===== src/rtl/eca_row_engine.sv =====
// Elementary cellular automaton row engine: steps a WIDTH-cell row one
// generation per clock under an 8-bit Wolfram rule with selectable boundaries.

module eca_cell (
  input  logic [2:0] nbr_i,
  input  logic [7:0] rule_i,
  output logic       nxt_o
);
  assign nxt_o = rule_i[nbr_i];
endmodule

module eca_row_engine #(
  parameter int WIDTH = 16,
  parameter int GEN_W = 8
) (
  input  logic             clk,
  input  logic             rst_n,
  input  logic             load,
  input  logic [WIDTH-1:0] seed,
  input  logic [7:0]       rule,
  input  logic [1:0]       bnd_mode,
  input  logic [GEN_W-1:0] num_gens,
  input  logic             start,
  input  logic             halt,
  output logic [WIDTH-1:0] row,
  output logic             row_valid,
  output logic [GEN_W-1:0] gen_count,
  output logic             busy,
  output logic             done
);

  typedef enum logic [1:0] {S_IDLE, S_RUN, S_DONE} state_e;

  typedef struct packed {
    logic [7:0]       rule;
    logic [1:0]       mode;
    logic [GEN_W-1:0] rem;
  } cfg_t;

  state_e           state_q, state_d;
  cfg_t             cfg_q, cfg_d;
  logic [WIDTH-1:0] row_q, row_d;
  logic [GEN_W-1:0] gen_q, gen_d;
  logic             vld_q, vld_d;

  logic             bnd_val, wrap;
  logic [WIDTH+1:0] ext;
  logic [WIDTH-1:0] nxt_row;

  // Row padded with its left/right neighbours so every cell sees {L,C,R}
  // as a contiguous 3-bit slice.
  assign bnd_val = (cfg_q.mode == 2'd1);
  assign wrap    = (cfg_q.mode == 2'd2);
  assign ext     = {wrap ? row_q[0] : bnd_val, row_q, wrap ? row_q[WIDTH-1] : bnd_val};

  for (genvar i = 0; i < WIDTH; i++) begin : g_cell
    eca_cell u_cell (
      .nbr_i  (ext[i+2:i]),
      .rule_i (cfg_q.rule),
      .nxt_o  (nxt_row[i])
    );
  end

  always_comb begin
    state_d = state_q;
    cfg_d   = cfg_q;
    row_d   = row_q;
    gen_d   = gen_q;
    vld_d   = 1'b0;
    unique case (state_q)
      S_IDLE: begin
        if (load) begin
          row_d = seed;
          gen_d = '0;
        end else if (start) begin
          cfg_d.rule = rule;
          cfg_d.mode = bnd_mode;
          cfg_d.rem  = num_gens;
          state_d    = (num_gens == '0) ? S_DONE : S_RUN;
        end
      end
      S_RUN: begin
        if (halt) begin
          state_d = S_DONE;
        end else begin
          row_d     = nxt_row;
          gen_d     = (&gen_q) ? gen_q : gen_q + 1'b1;
          cfg_d.rem = cfg_q.rem - 1'b1;
          vld_d     = 1'b1;
          if (cfg_q.rem == GEN_W'(1)) state_d = S_DONE;
        end
      end
      S_DONE:  state_d = S_IDLE;
      default: state_d = S_IDLE;
    endcase
  end

  always_ff @(posedge clk or negedge rst_n) begin
    if (!rst_n) begin
      state_q <= S_IDLE;
      cfg_q   <= '0;
      row_q   <= '0;
      gen_q   <= '0;
      vld_q   <= 1'b0;
    end else begin
      state_q <= state_d;
      cfg_q   <= cfg_d;
      row_q   <= row_d;
      gen_q   <= gen_d;
      vld_q   <= vld_d;
    end
  end

  assign row       = row_q;
  assign row_valid = vld_q;
  assign gen_count = gen_q;
  assign busy      = (state_q == S_RUN);
  assign done      = (state_q == S_DONE);

endmodule


===== config.mk =====
export PLATFORM = asap7
export DESIGN_NAME = eca_row_engine
export DESIGN_NICKNAME = d
export VERILOG_FILES = /design/src/rtl/eca_row_engine.sv
export SDC_FILE = /design/constraint.sdc
export NUM_CORES = 1
export LEC_CHECK = 0
export ABC_AREA = 1
export ABC_CLOCK_PERIOD_IN_PS = 280
export BUFFER_PORTS_ARGS = -buffer_cell BUFx4_ASAP7_75t_R
export CORE_UTILIZATION = 53
export CORNER = TC
export CTS_CLUSTER_DIAMETER = 8
export CTS_CLUSTER_SIZE = 10
export DETAILED_ROUTE_END_ITERATION = 6
export PLACE_DENSITY = 0.79
export SYNTH_ARGS = -nofsm -noshare
export SYNTH_HDL_FRONTEND = slang
export SYNTH_SLANG_ARGS = --single-unit
export TNS_END_PERCENT = 5

===== constraint.sdc =====
# times in ps, capacitances in fF
create_clock -name clk -period 280 [get_ports clk]
set_clock_uncertainty 15 [all_clocks]
set_input_delay 84 -clock clk [delete_from_list [all_inputs] [get_ports clk]]
set_output_delay 84 -clock clk [all_outputs]
set_load 2 [all_outputs]

# Yosys cells after proc, flatten, opt, wreduce, memory -nomap -nowiden
# Index checks and enable logic that the tools add are counted.
# W data, S select, Z words.
[word_totals]
regBits = 45
[classes]
eq_ne = 11
bitwise_logic = 1
n_mux = 53
order_cmp = 16
n_reduce_logical = 9
n_addsub = 2
[op_table]
columns = ["operator", "n"]
rows = [
  ["$lt A3 B4 Y1 const B", 16],
  ["$bmux W1 S3", 16],
  ["$mux W8", 6],
  ["$mux W16", 2],
  ["$pmux W16 S2", 1],
  ["$pmux W8 S2", 2],
  ["$mux W1", 20],
  ["$mux W2", 5],
  ["$ne A2 B2 Y1 const B", 5],
  ["$reduce_and A3 Y1", 3],
  ["$add A8 B1 Y8 const B", 1],
  ["$eq A8 B1 Y1 const B", 1],
  ["$logic_not A8 Y1", 1],
  ["$reduce_and A4 Y1", 2],
  ["$reduce_and A8 Y1", 1],
  ["$sub A8 B1 Y8 const B", 1],
  ["$eq A2 B1 Y1 const B", 2],
  ["$eq A2 B2 Y1 const B", 2],
  ["$pmux W2 S2", 1],
  ["$ne A3 B2 Y1 const B", 1],
  ["$logic_not A2 Y1", 1],
  ["$reduce_bool A2 Y1", 1],
  ["$not A1 Y1", 1],
]

# Depth between registers and ports, before layout
# Gate-level depths: netlist (run 1).
[logic_depth]
ltp_word = 6
ltp_mapped = 8
depth_no_buf = 7

# Cells and area by module
# Synthesis (run 1) repeated with hierarchy kept, for this count alone.
[hier_totals]
cells_unflattened = 653
area_unflattened_um2 = 73.308
[by_module_without_submodules]
columns = ["module", "seq_area_each_um2", "area_each_um2", "cells_each", "instances"]
rows = [
  ["eca_row_engine", 17.059, 43.215, 349, 1],
  ["eca_cell", 0.000, 1.881, 19, 16],
]

# Least setup slack after synthesis (run 1)
# No wires, ideal clock.
[synth_path]
path_type = "register to output"
from = "register state_q[1]"
to = "output port busy"
setup_slack_ps = -6.3
required_time_ps = 181.0
t_arrival_ps = 187.3
stages_incl_launch_ff = 5
path_cell_list = "DFFASRHQNx1 INVx2 NOR2x2 BUFx2 BUFx3"
[synth_via]
elab_chain_len = 1
[synth_rtl]
columns = ["item", "line_no", "rtl"]
rows = [
  ["start: declaration", "40", "state_e state_q, state_d;"],
  ["start signal: assignment", "106", "state_q <= state_d;"],
  ["$eq A2 B1 Y1", "117", "assign busy = (state_q == S_RUN);"],
  ["end: declaration", "28", "output logic busy,"],
]
# No other way between the ends.

# Worst setup path after layout (run 1)
[layout_path]
from = "register state_q[0]"
to = "output port busy"
# The elaborated chain is that of the path after synthesis.

==> results.yml, run 1 <==
critical_path:
  r2r-start: "state_q[0]"
  ff2ff_path_depth: 8
  startpoint: "state_q[0]"
  endpoint: "busy"
  crit_type: "flop to output port"
  cp.arrival_ps: 189
  ff2ff_setup_slack_ps: -3
  r2r-end: "gen_count[3]"
  crit_required_ps: 181
  end_kind: "output port"
  path_max_fanout: 2
  cp-start-kind: "flop"
floorplanning:
  ios: 66
  std_cell_rows: 39
  die_area_um2: 165
  die_w_um: 12.8
  coreArea_um2: 114
  start_util: 0.547
  die_y_um: 12.8
timing:
  slew-limit-headroom: 0.586
  hold_viol_final: 0
  maxSlewViolCount: 0
  final.period_utilization: 1.03
  fin_setup_tns_ps: -45.9
  fmax_mhz: 3470
  setup_viol: 20
  rsz0062_at_grt: "yes"
  worst_slew_pin_slew_ps: 132
  min_period_ps: 288
  fin_ws_ps: -8.37
detailed_routing:
  vias_per_cell: 7.02
  wl_m3_um: 744
  m2_length_um: 465
  wl_m4_um: 161
  drc: 0
  vias: 5169
  wl_per_cell_um: 1.91
  drt_first_iter_violations: 108
  ant_nets: 0
  first_pass_iters: 4
  totalWireLength_um: 1410
synthesis:
  async_flop_share: 1.00
  synth_ff_type: "DFFASRHQNx1"
  synth_area_um2: 62.2
  synth_comb_area_leader: "compound AO/OA/AOI/OAI gates"
  avgSynthCellArea_um2: 0.118
  synth_compound_area_frac: 0.359
  synthXorXnorAreaFrac: 0.0103
  synth_seq_cells: 45
  syn_inst: 528
  synth-simple-area-share: 0.265
  synth_fa_ha_area_frac: 0
  ys_warn_count: 1
  ys_seq_area_frac: 0.274
  ys_types: 31
pwr:
  total_power_uw: 1680
  power_density_mw_per_mm2: 21800
  leakage_uw: 0.0593
  peakVddDrop_v: 0.0109
place:
  pre_cts_ws_ps: 0.718
  io_buffers: 65
  detailed_place.area_um2: 74.1
  place_hpwl_um: 1040
  gp_congestion: 0.554
grt:
  track_usage: 0.105
  grt_pass1_wl_um: 2270
  globalRouteOverflowTotal: 0
  grt_max_degree: 46
  grt_pass1_vias: 4816
clock_network:
  path_clk_slew_ps: 26
  cts_root_buffer: "BUFx4"
  h-tree-depth: 2
  clk_latency_ps: 59
  postCtsHoldBufs: 0
  cts_inserted_buffers: 5
  clockBufferDepth: 2
  cts.sinks: 45
  cts_tree: "built"
finish:
  most-common-layout-cells: "AOI21x1, NAND2x1, AO21x1"
  drive_above_1_share: 0.304
  fillCellCount: 625
  syn2layout_area_growth_pct: 23.8
  layout.nets: 696
  postLayoutCellArea_um2: 77.0
  antenna_cells: 0
  final_common_cell: "AOI21x1"
job:
  cap_violations: 0
worst_hold_path:
  hold_class: "primary input to asynchronous set/reset pin"
status:
  status: "finished with violations"
  violations: "negative setup slack"
-- how the worst min path moves through the flow --
| stage | startpoint | to | slack (ps) | depth (start not counted) |
|---|---|---|---|---|
| finish | rst_n | gen_count[4] | 22 | 1 |
| global route | rst_n | gen_count[4] | 25 | 1 |
| CTS | rst_n | gen_count[4] | 28 | 1 |
| detailed placement | cfg_q[3] | cfg_q[3] | 55 | 1 |
| global placement | cfg_q[3] | cfg_q[3] | 53 | 1 |
| floorplan | rst_n | cfg_q[0] | 48 | 0 |
-- cell type report --
type | count | area [µm²] | share of cell area
Tap cell | 78 | 2.27 | 0.0295
Clock buffer | 6 | 0.714 | 0.00928
Clock inverter | 2 | 0.146 | 0.00189
Multi-Input combinational cell | 394 | 39.6 | 0.514
Timing Repair Buffer | 118 | 12.7 | 0.164
Inverter | 48 | 2.62 | 0.0341
Sequential cell | 45 | 17.1 | 0.222
Tie cell | 45 | 1.97 | 0.0256
-- state kept, by name, summed over array words and instances, names as in the netlist --
signal     flops
row           16
row_valid      1
state_q        2
cfg_q         18
gen_count      8
-- Yosys cell counts (all sizes together) (2+ instances only) --
| cell | count | share of area |
|---|---|---|
| AO21 | 50 | 0.070 |
| XOR2 | 3 | 0.0077 |
| OR3 | 13 | 0.019 |
| OR4 | 2 | 0.0033 |
| AND4 | 3 | 0.0049 |
| DFFASRHQN | 45 | 0.27 |
| OR2 | 2 | 0.0028 |
| NOR2 | 37 | 0.053 |
| AOI21 | 90 | 0.17 |
| BUF | 40 | 0.054 |
| OAI21 | 43 | 0.081 |
| NAND2 | 83 | 0.12 |
| OA21 | 21 | 0.034 |
| AND2 | 14 | 0.021 |
| INV | 48 | 0.037 |
| AND3 | 28 | 0.039 |
-- cells by family (layout without fill, tap and decap cells) --
logic type / Yosys count / count (layout)
compound gates: 206 / 206
xor+xnor: 4 / 4
buf+inv: 88 / 174
flops: 45 / 45
other cells: 1 / 45
simple gates: 184 / 184
-- repair_timing --
action,CTS,global route
pin swaps,1,0
setup buffers,7,0
resized for setup,53,18
endpoints found under the setup margin,26,49
-- layer usage --
metal / global-route usage / share of wire / up-vias
M6: 0 / 0 / 0
M2: 0.231 / 0.33 / 2824
M5: 0.0248 / 0.026 / 0
M7: 0 / 0 / -
M1: - / - / 1968
M4: 0.0233 / 0.11 / 40
M3: 0.229 / 0.53 / 337
-- critical path, cell delays in order (launching register included) --
cell and delay [ps]:
DFFASRHQNx1 70, BUFx3 29, NOR2x2 13, BUFx6f 18
-- where the power goes --
part	internal [µW]	switching (µW)
clock	50.4	68.8
sequential	269	66.8
combinational	527	696
-- stage by stage --
stage          instances  hold slack [ps]  utilization
2_1_floorplan        572             47.8            -
3_3_place_gp         721             52.8        0.652
3_5_place_dp         721             54.6        0.652
4_1_cts              736             27.6        0.673
5_1_grt              736             25.1        0.677
6_report             736             21.7        0.677
No activity file was read; power rests on OpenSTA's default activity.
==> run 2, diff against run 1 <==
Settings changed: ABC_AREA 1 to not set, CORE_UTILIZATION 53 to 52, PLACE_DENSITY 0.79 to 0.78.
==> results.yml, run 2 <==
finish:
  most-common-layout-cells: "OA211x2, NAND2x1, BUFx3"
  antenna_cells: 0
  largest_register_ffs: 18
  regMostFlops: "cfg_q"
  final_common_cell: "OA211x2"
  syn2layout_area_growth_pct: 29.1
  fillCellCount: 551
  layout.nets: 597
  finalNonFillerCells: 631
  drive_above_1_share: 0.476
timing:
  whs_ps: 22.1
  rsz0062_at_grt: "yes"
  min_period_ps: 305
  worst_slew_pin_slew_ps: 114
  slew-limit-headroom: 0.644
  hold_viol_final: 0
  setup_viol: 19
  fin_ws_ps: -25.5
  final.period_utilization: 1.09
  fin_setup_tns_ps: -108
  maxSlewViolCount: 0
  fmax_mhz: 3270
detailed_routing:
  vias_per_cell: 7.50
  wl_per_cell_um: 1.96
  totalWireLength_um: 1240
  drc: 0
  drt_first_iter_violations: 173
  vias: 4735
  first_pass_iters: 4
  ant_nets: 0
job:
  cap_violations: 0
synthesis:
  ys_types: 37
  syn_inst: 420
  synth_seq_cells: 45
  yosys.area.top_type: "DFFASRHQNx1"
  synth.most_common_cell: "OA211x2"
  synth_ff_type: "DFFASRHQNx1"
  synth_area_leaders: "DFFASRHQNx1, OA211x2, NAND2x1"
  avgSynthCellArea_um2: 0.125
  synth_area_um2: 52.5
  ys_warn_count: 1
  synth.top_cells.by_count: "OA211x2, NAND2x1, DFFASRHQNx1, AO21x1, INVx1"
  ys_seq_area_frac: 0.325
  async_flop_share: 1.00
  yosysTopAreaCellShare: 0.325
pwr:
  total_power_uw: 1520
  power_density_mw_per_mm2: 22400
  leakage_uw: 0.0548
  peakVddDrop_v: 0.00812
floorplanning:
  die_w_um: 12.0
  std_cell_rows: 36
  die_y_um: 12.0
  start_util: 0.541
  coreArea_um2: 97.1
  ios: 66
  die_area_um2: 145
place:
  place_hpwl_um: 902
  place_inst: 610
  pre_cts_ws_ps: 0.963
  gp_congestion: 0.530
  io_buffers: 65
clock_network:
  cts.sinks: 45
  cts_tree: "built"
  postCtsHoldBufs: 0
  cts_inserted_buffers: 5
  cts_root_buffer: "BUFx2"
  clk_latency_ps: 58
  clockBufferDepth: 2
  path_clk_slew_ps: 46
  h-tree-depth: 2
grt:
  grt_pass1_vias: 4340
  track_usage: 0.102
  globalRouteOverflowTotal: 0
  grt_max_degree: 46
  grt_pass1_wl_um: 2010
critical_path:
  cpMostUsedCell: "BUFx6f"
  crit_chain: "BUFx6f > BUFx12f > AND2x4 > BUFx6f"
  crit_slowest_cell: "DFFASRHQNx1"
  crit_required_ps: 181
  r2r-end: "cfg_q[1]"
  cpPeakStageDelay_ps: 69
  ff2ff_path_depth: 7
  crit_type: "flop to output port"
  crit_family: "flip-flops"
  ff2ff_setup_slack_ps: -9
  end_kind: "output port"
  r2r-start: "state_q[0]"
  path_buf_inv: 3
  cp-start-kind: "flop"
  path_max_fanout: 5
  cp.arrival_ps: 206
worst_hold_path:
  hold_class: "primary input to asynchronous set/reset pin"
status:
  violations: "negative setup slack"
  status: "finished with violations"
## run 2: cell count changes after synthesis, moves of 9 or more
cell and change:
NOR2x1 -33, NAND2x1 -32, AOI21x1 -85, OA21x2 +15, OAI21x1 -36, INVx2 -9
OA211x2 +54, AO221x1 +13
## run 2: cell families after synthesis
group,Yosys count,share of synthesized area
and+or+nand+nor,122,0.210
DFF,45,0.325
other,1,0.000833
buffers and inverters,77,0.0911
xor gates and xnor gates,4,0.0131
AOI/OAI and AO/OA,171,0.360
## run 2: final cells by class
cell class	count	area, µm²	share of cell area
Clock buffer	6	0.437	0.00645
Clock inverter	2	0.175	0.00258
Inverter	43	2.38	0.0351
Multi-Input combinational cell	297	30.7	0.453
Sequential cell	45	17.1	0.252
Tap cell	72	2.10	0.0310
Tie cell	45	1.97	0.0290
Timing Repair Buffer	121	13.0	0.192
## run 2: worst max-delay path by stage
stage	from	endpoint	slack, ps	cells past startpoint
after floorplan	gen_count[2]	gen_count[3]	21	5
after global placement	state_q[0]	busy	4	4
after detailed placement	state_q[0]	busy	1	4
after CTS	state_q[0]	done	-24	4
after global routing	state_q[0]	done	-32	4
final	state_q[0]	done	-25	4
## run 2: what timing repair did
item	in CTS	in global routing
hold endpoints to repair	0	0
gates resized for setup	57	22
setup endpoints to repair	27	49
gates cloned	0	0
setup buffers	11	2
pin swaps	4	4
## run 2: through the flow
step,util,cell area [µm²]
final,0.698,67.8
after global routing,0.698,67.8
after CTS,0.691,67.1
after detailed placement,0.662,64.3
after global placement,0.662,64.3
after floorplan,-,54.4
## run 2: where the power goes
group	internal, µW	switching [µW]	leakage (µW)	total, µW
clock	25.7	66.7	0.000614	92.4
combinational	595	494	0.0467	1090
sequential	269	66.0	0.00753	335
## run 2: worst register-to-register path: stages, from the launching register on
cell         delay (ps)
DFFASRHQNx1          69
BUFx6f               27
BUFx12f              20
BUFx3                27
AND3x2               29
OA21x2               41
OA21x2               29
OAI22x1              14
## run 2: routing by layer
| layer | global-route usage | vias to the layer above | wire (µm) |
|---|---|---|---|
| M5 | 0.0264 | 0 | 42 |
| M3 | 0.198 | 348 | 598 |
| M7 | 0 | - | 0 |
| M1 | - | 1746 | - |
| M4 | 0.0234 | 43 | 143 |
| M2 | 0.252 | 2598 | 451 |
| M6 | 0 | 0 | 0 |
==> run 3, diff against run 2 <==
Settings changed: ABC_CLOCK_PERIOD_IN_PS 280 to not set, CORE_UTILIZATION 52 to 53, CTS_BUF_LIST set to BUFx4_ASAP7_75t_R, PLACE_DENSITY 0.78 to 0.8.
==> results.yml, run 3 (same netlist as run 2, synthesis figures left out) <==
finish:
  finalNonFillerCells: 631
  most-common-layout-cells: "OA211x2, BUFx4, NAND2x1, BUFx3"
  largest_register_ffs: 18
  syn2layout_area_growth_pct: 28.5
  regMostFlops: "cfg_q"
  antenna_cells: 0
  drive_above_1_share: 0.479
  post-route-util: 0.702
  layout.nets: 598
  final_common_cell: "OA211x2"
  fillCellCount: 508
grt:
  grt_max_degree: 46
  grt_pass1_wl_um: 1960
  globalRouteOverflowTotal: 0
  grt_pass1_vias: 4253
  track_usage: 0.107
detailed_routing:
  wl_m4_um: 162
  wl_m3_um: 607
  totalWireLength_um: 1250
  m2_length_um: 433
  first_pass_iters: 4
  drc: 0
  ant_nets: 0
  wl_per_cell_um: 1.97
  vias: 4719
  drt_first_iter_violations: 160
  vias_per_cell: 7.48
floorplanning:
  ios: 66
  die_area_um2: 143
  std_cell_rows: 36
  coreArea_um2: 96.1
  die_y_um: 12.0
  die_w_um: 12.0
  start_util: 0.546
critical_path:
  path_max_fanout: 4
  cp.arrival_ps: 197
  crit_slowest_cell: "DFFASRHQNx1"
  cpPeakStageDelay_ps: 83
  crit_type: "flop to output port"
  crit_chain: "INVx2 > AND2x4 > BUFx6f"
  crit_family: "flip-flops"
  cp-start-kind: "flop"
  crit_required_ps: 181
  path_buf_inv: 2
  end_kind: "output port"
timing:
  slew-limit-headroom: 0.640
  fin_setup_tns_ps: -93.7
  fin_ws_ps: -16.1
  maxSlewViolCount: 0
  final.period_utilization: 1.06
  hold_viol_final: 0
  min_period_ps: 296
  setup_viol: 21
  fmax_mhz: 3380
  rsz0062_at_grt: "yes"
  worst_slew_pin_slew_ps: 115
clock_network:
  path_clk_slew_ps: 27
  cts_inserted_buffers: 5
  clockBufferDepth: 2
  h-tree-depth: 2
  cts.sinks: 45
  cts_tree: "built"
  cts_root_buffer: "BUFx4"
  clk_latency_ps: 57
pwr:
  leakage_uw: 0.0538
  power_density_mw_per_mm2: 22500
  total_power_uw: 1520
  peakVddDrop_v: 0.00827
place:
  pre_cts_ws_ps: 1.44
  io_buffers: 65
  place_inst: 610
  place_hpwl_um: 886
  gp_congestion: 0.550
status:
  violations: "negative setup slack"
  status: "finished with violations"
worst_hold_path:
  hold_class: "primary input to asynchronous set/reset pin"
job:
  cap_violations: 0
## run 3: changes by cell type in the layout (fill, tap and decap cells not counted), sizes merged
cell,previous run,this run
BUF,127,128
INV,45,44
## run 3: path summary, 6_finish.rpt
kind / startpoint / endpoint / slack (ps) / cells after the start
worst max-delay path: state_q[1] / done / -16 / 3
worst min-delay path: rst_n / row[14] / 29 / 1
worst max register to register: state_q[0] / row[15] / -9 / 8
worst min register to register: cfg_q[1] / cfg_q[1] / 53 / 1
max in group asynchronous: rst_n / gen_count[0] / 190 / 1
min in group clk: num_gens[1] / cfg_q[1] / 38 / 3
## run 3: per-stage QoR
| stage | hold slack [ps] | area, µm² |
|---|---|---|
| finish | 29.5 | 67.4 |
| global route | 31.1 | 67.4 |
| CTS | 31.1 | 66.4 |
| detailed placement | 54.5 | 64.3 |
| global placement | 51.0 | 64.3 |
| floorplan | 47.8 | 54.4 |
## run 3: power by group
part	internal, µW	total [µW]	switching (µW)
combinational	588	1080	490
sequential	270	338	67.9
clock	39.8	101	60.8
total	898	1520	619
## run 3: what timing repair did
| item | 4_1_cts | 5_1_grt |
|---|---|---|
| hold buffers | 0 | 0 |
| gates cloned | 0 | 0 |
| endpoints found under the hold margin | 0 | 0 |
| pin swaps | 1 | 19 |
| endpoints found under the setup margin | 18 | 42 |
| resized for setup | 33 | 30 |
| setup buffers | 9 | 5 |
## run 3: final cells by class
| class | instances | area (µm²) | area share |
|---|---|---|---|
| repair buffers | 122 | 12.6 | 0.186 |
| clock buffers | 6 | 0.612 | 0.00908 |
| multi-input cells | 297 | 30.8 | 0.456 |
| clock inverters | 1 | 0.0583 | 0.000865 |
| well taps | 72 | 2.10 | 0.0311 |
| flip-flops and latches | 45 | 17.1 | 0.253 |
| tie cells | 45 | 1.97 | 0.0292 |
| inverters | 43 | 2.32 | 0.0344 |
## run 3: worst register-to-register path: stages (launching register included)
cell and delay, ps:
DFFASRHQNx1 76, BUFx3 29, BUFx3 21, AND2x4 21, OAI21x1 21, BUFx3 29, OR3x1 19, OA21x2 21
OA21x2 21
## run 3: per-layer routing
layer | part of all wire | track usage | up-vias
M1 | - | - | 1747
M2 | 0.35 | 0.253 | 2559
M3 | 0.49 | 0.212 | 361
M4 | 0.13 | 0.0296 | 52
M5 | 0.035 | 0.0277 | 0
M6 | 0 | 0 | 0
M7 | 0 | 0 | -
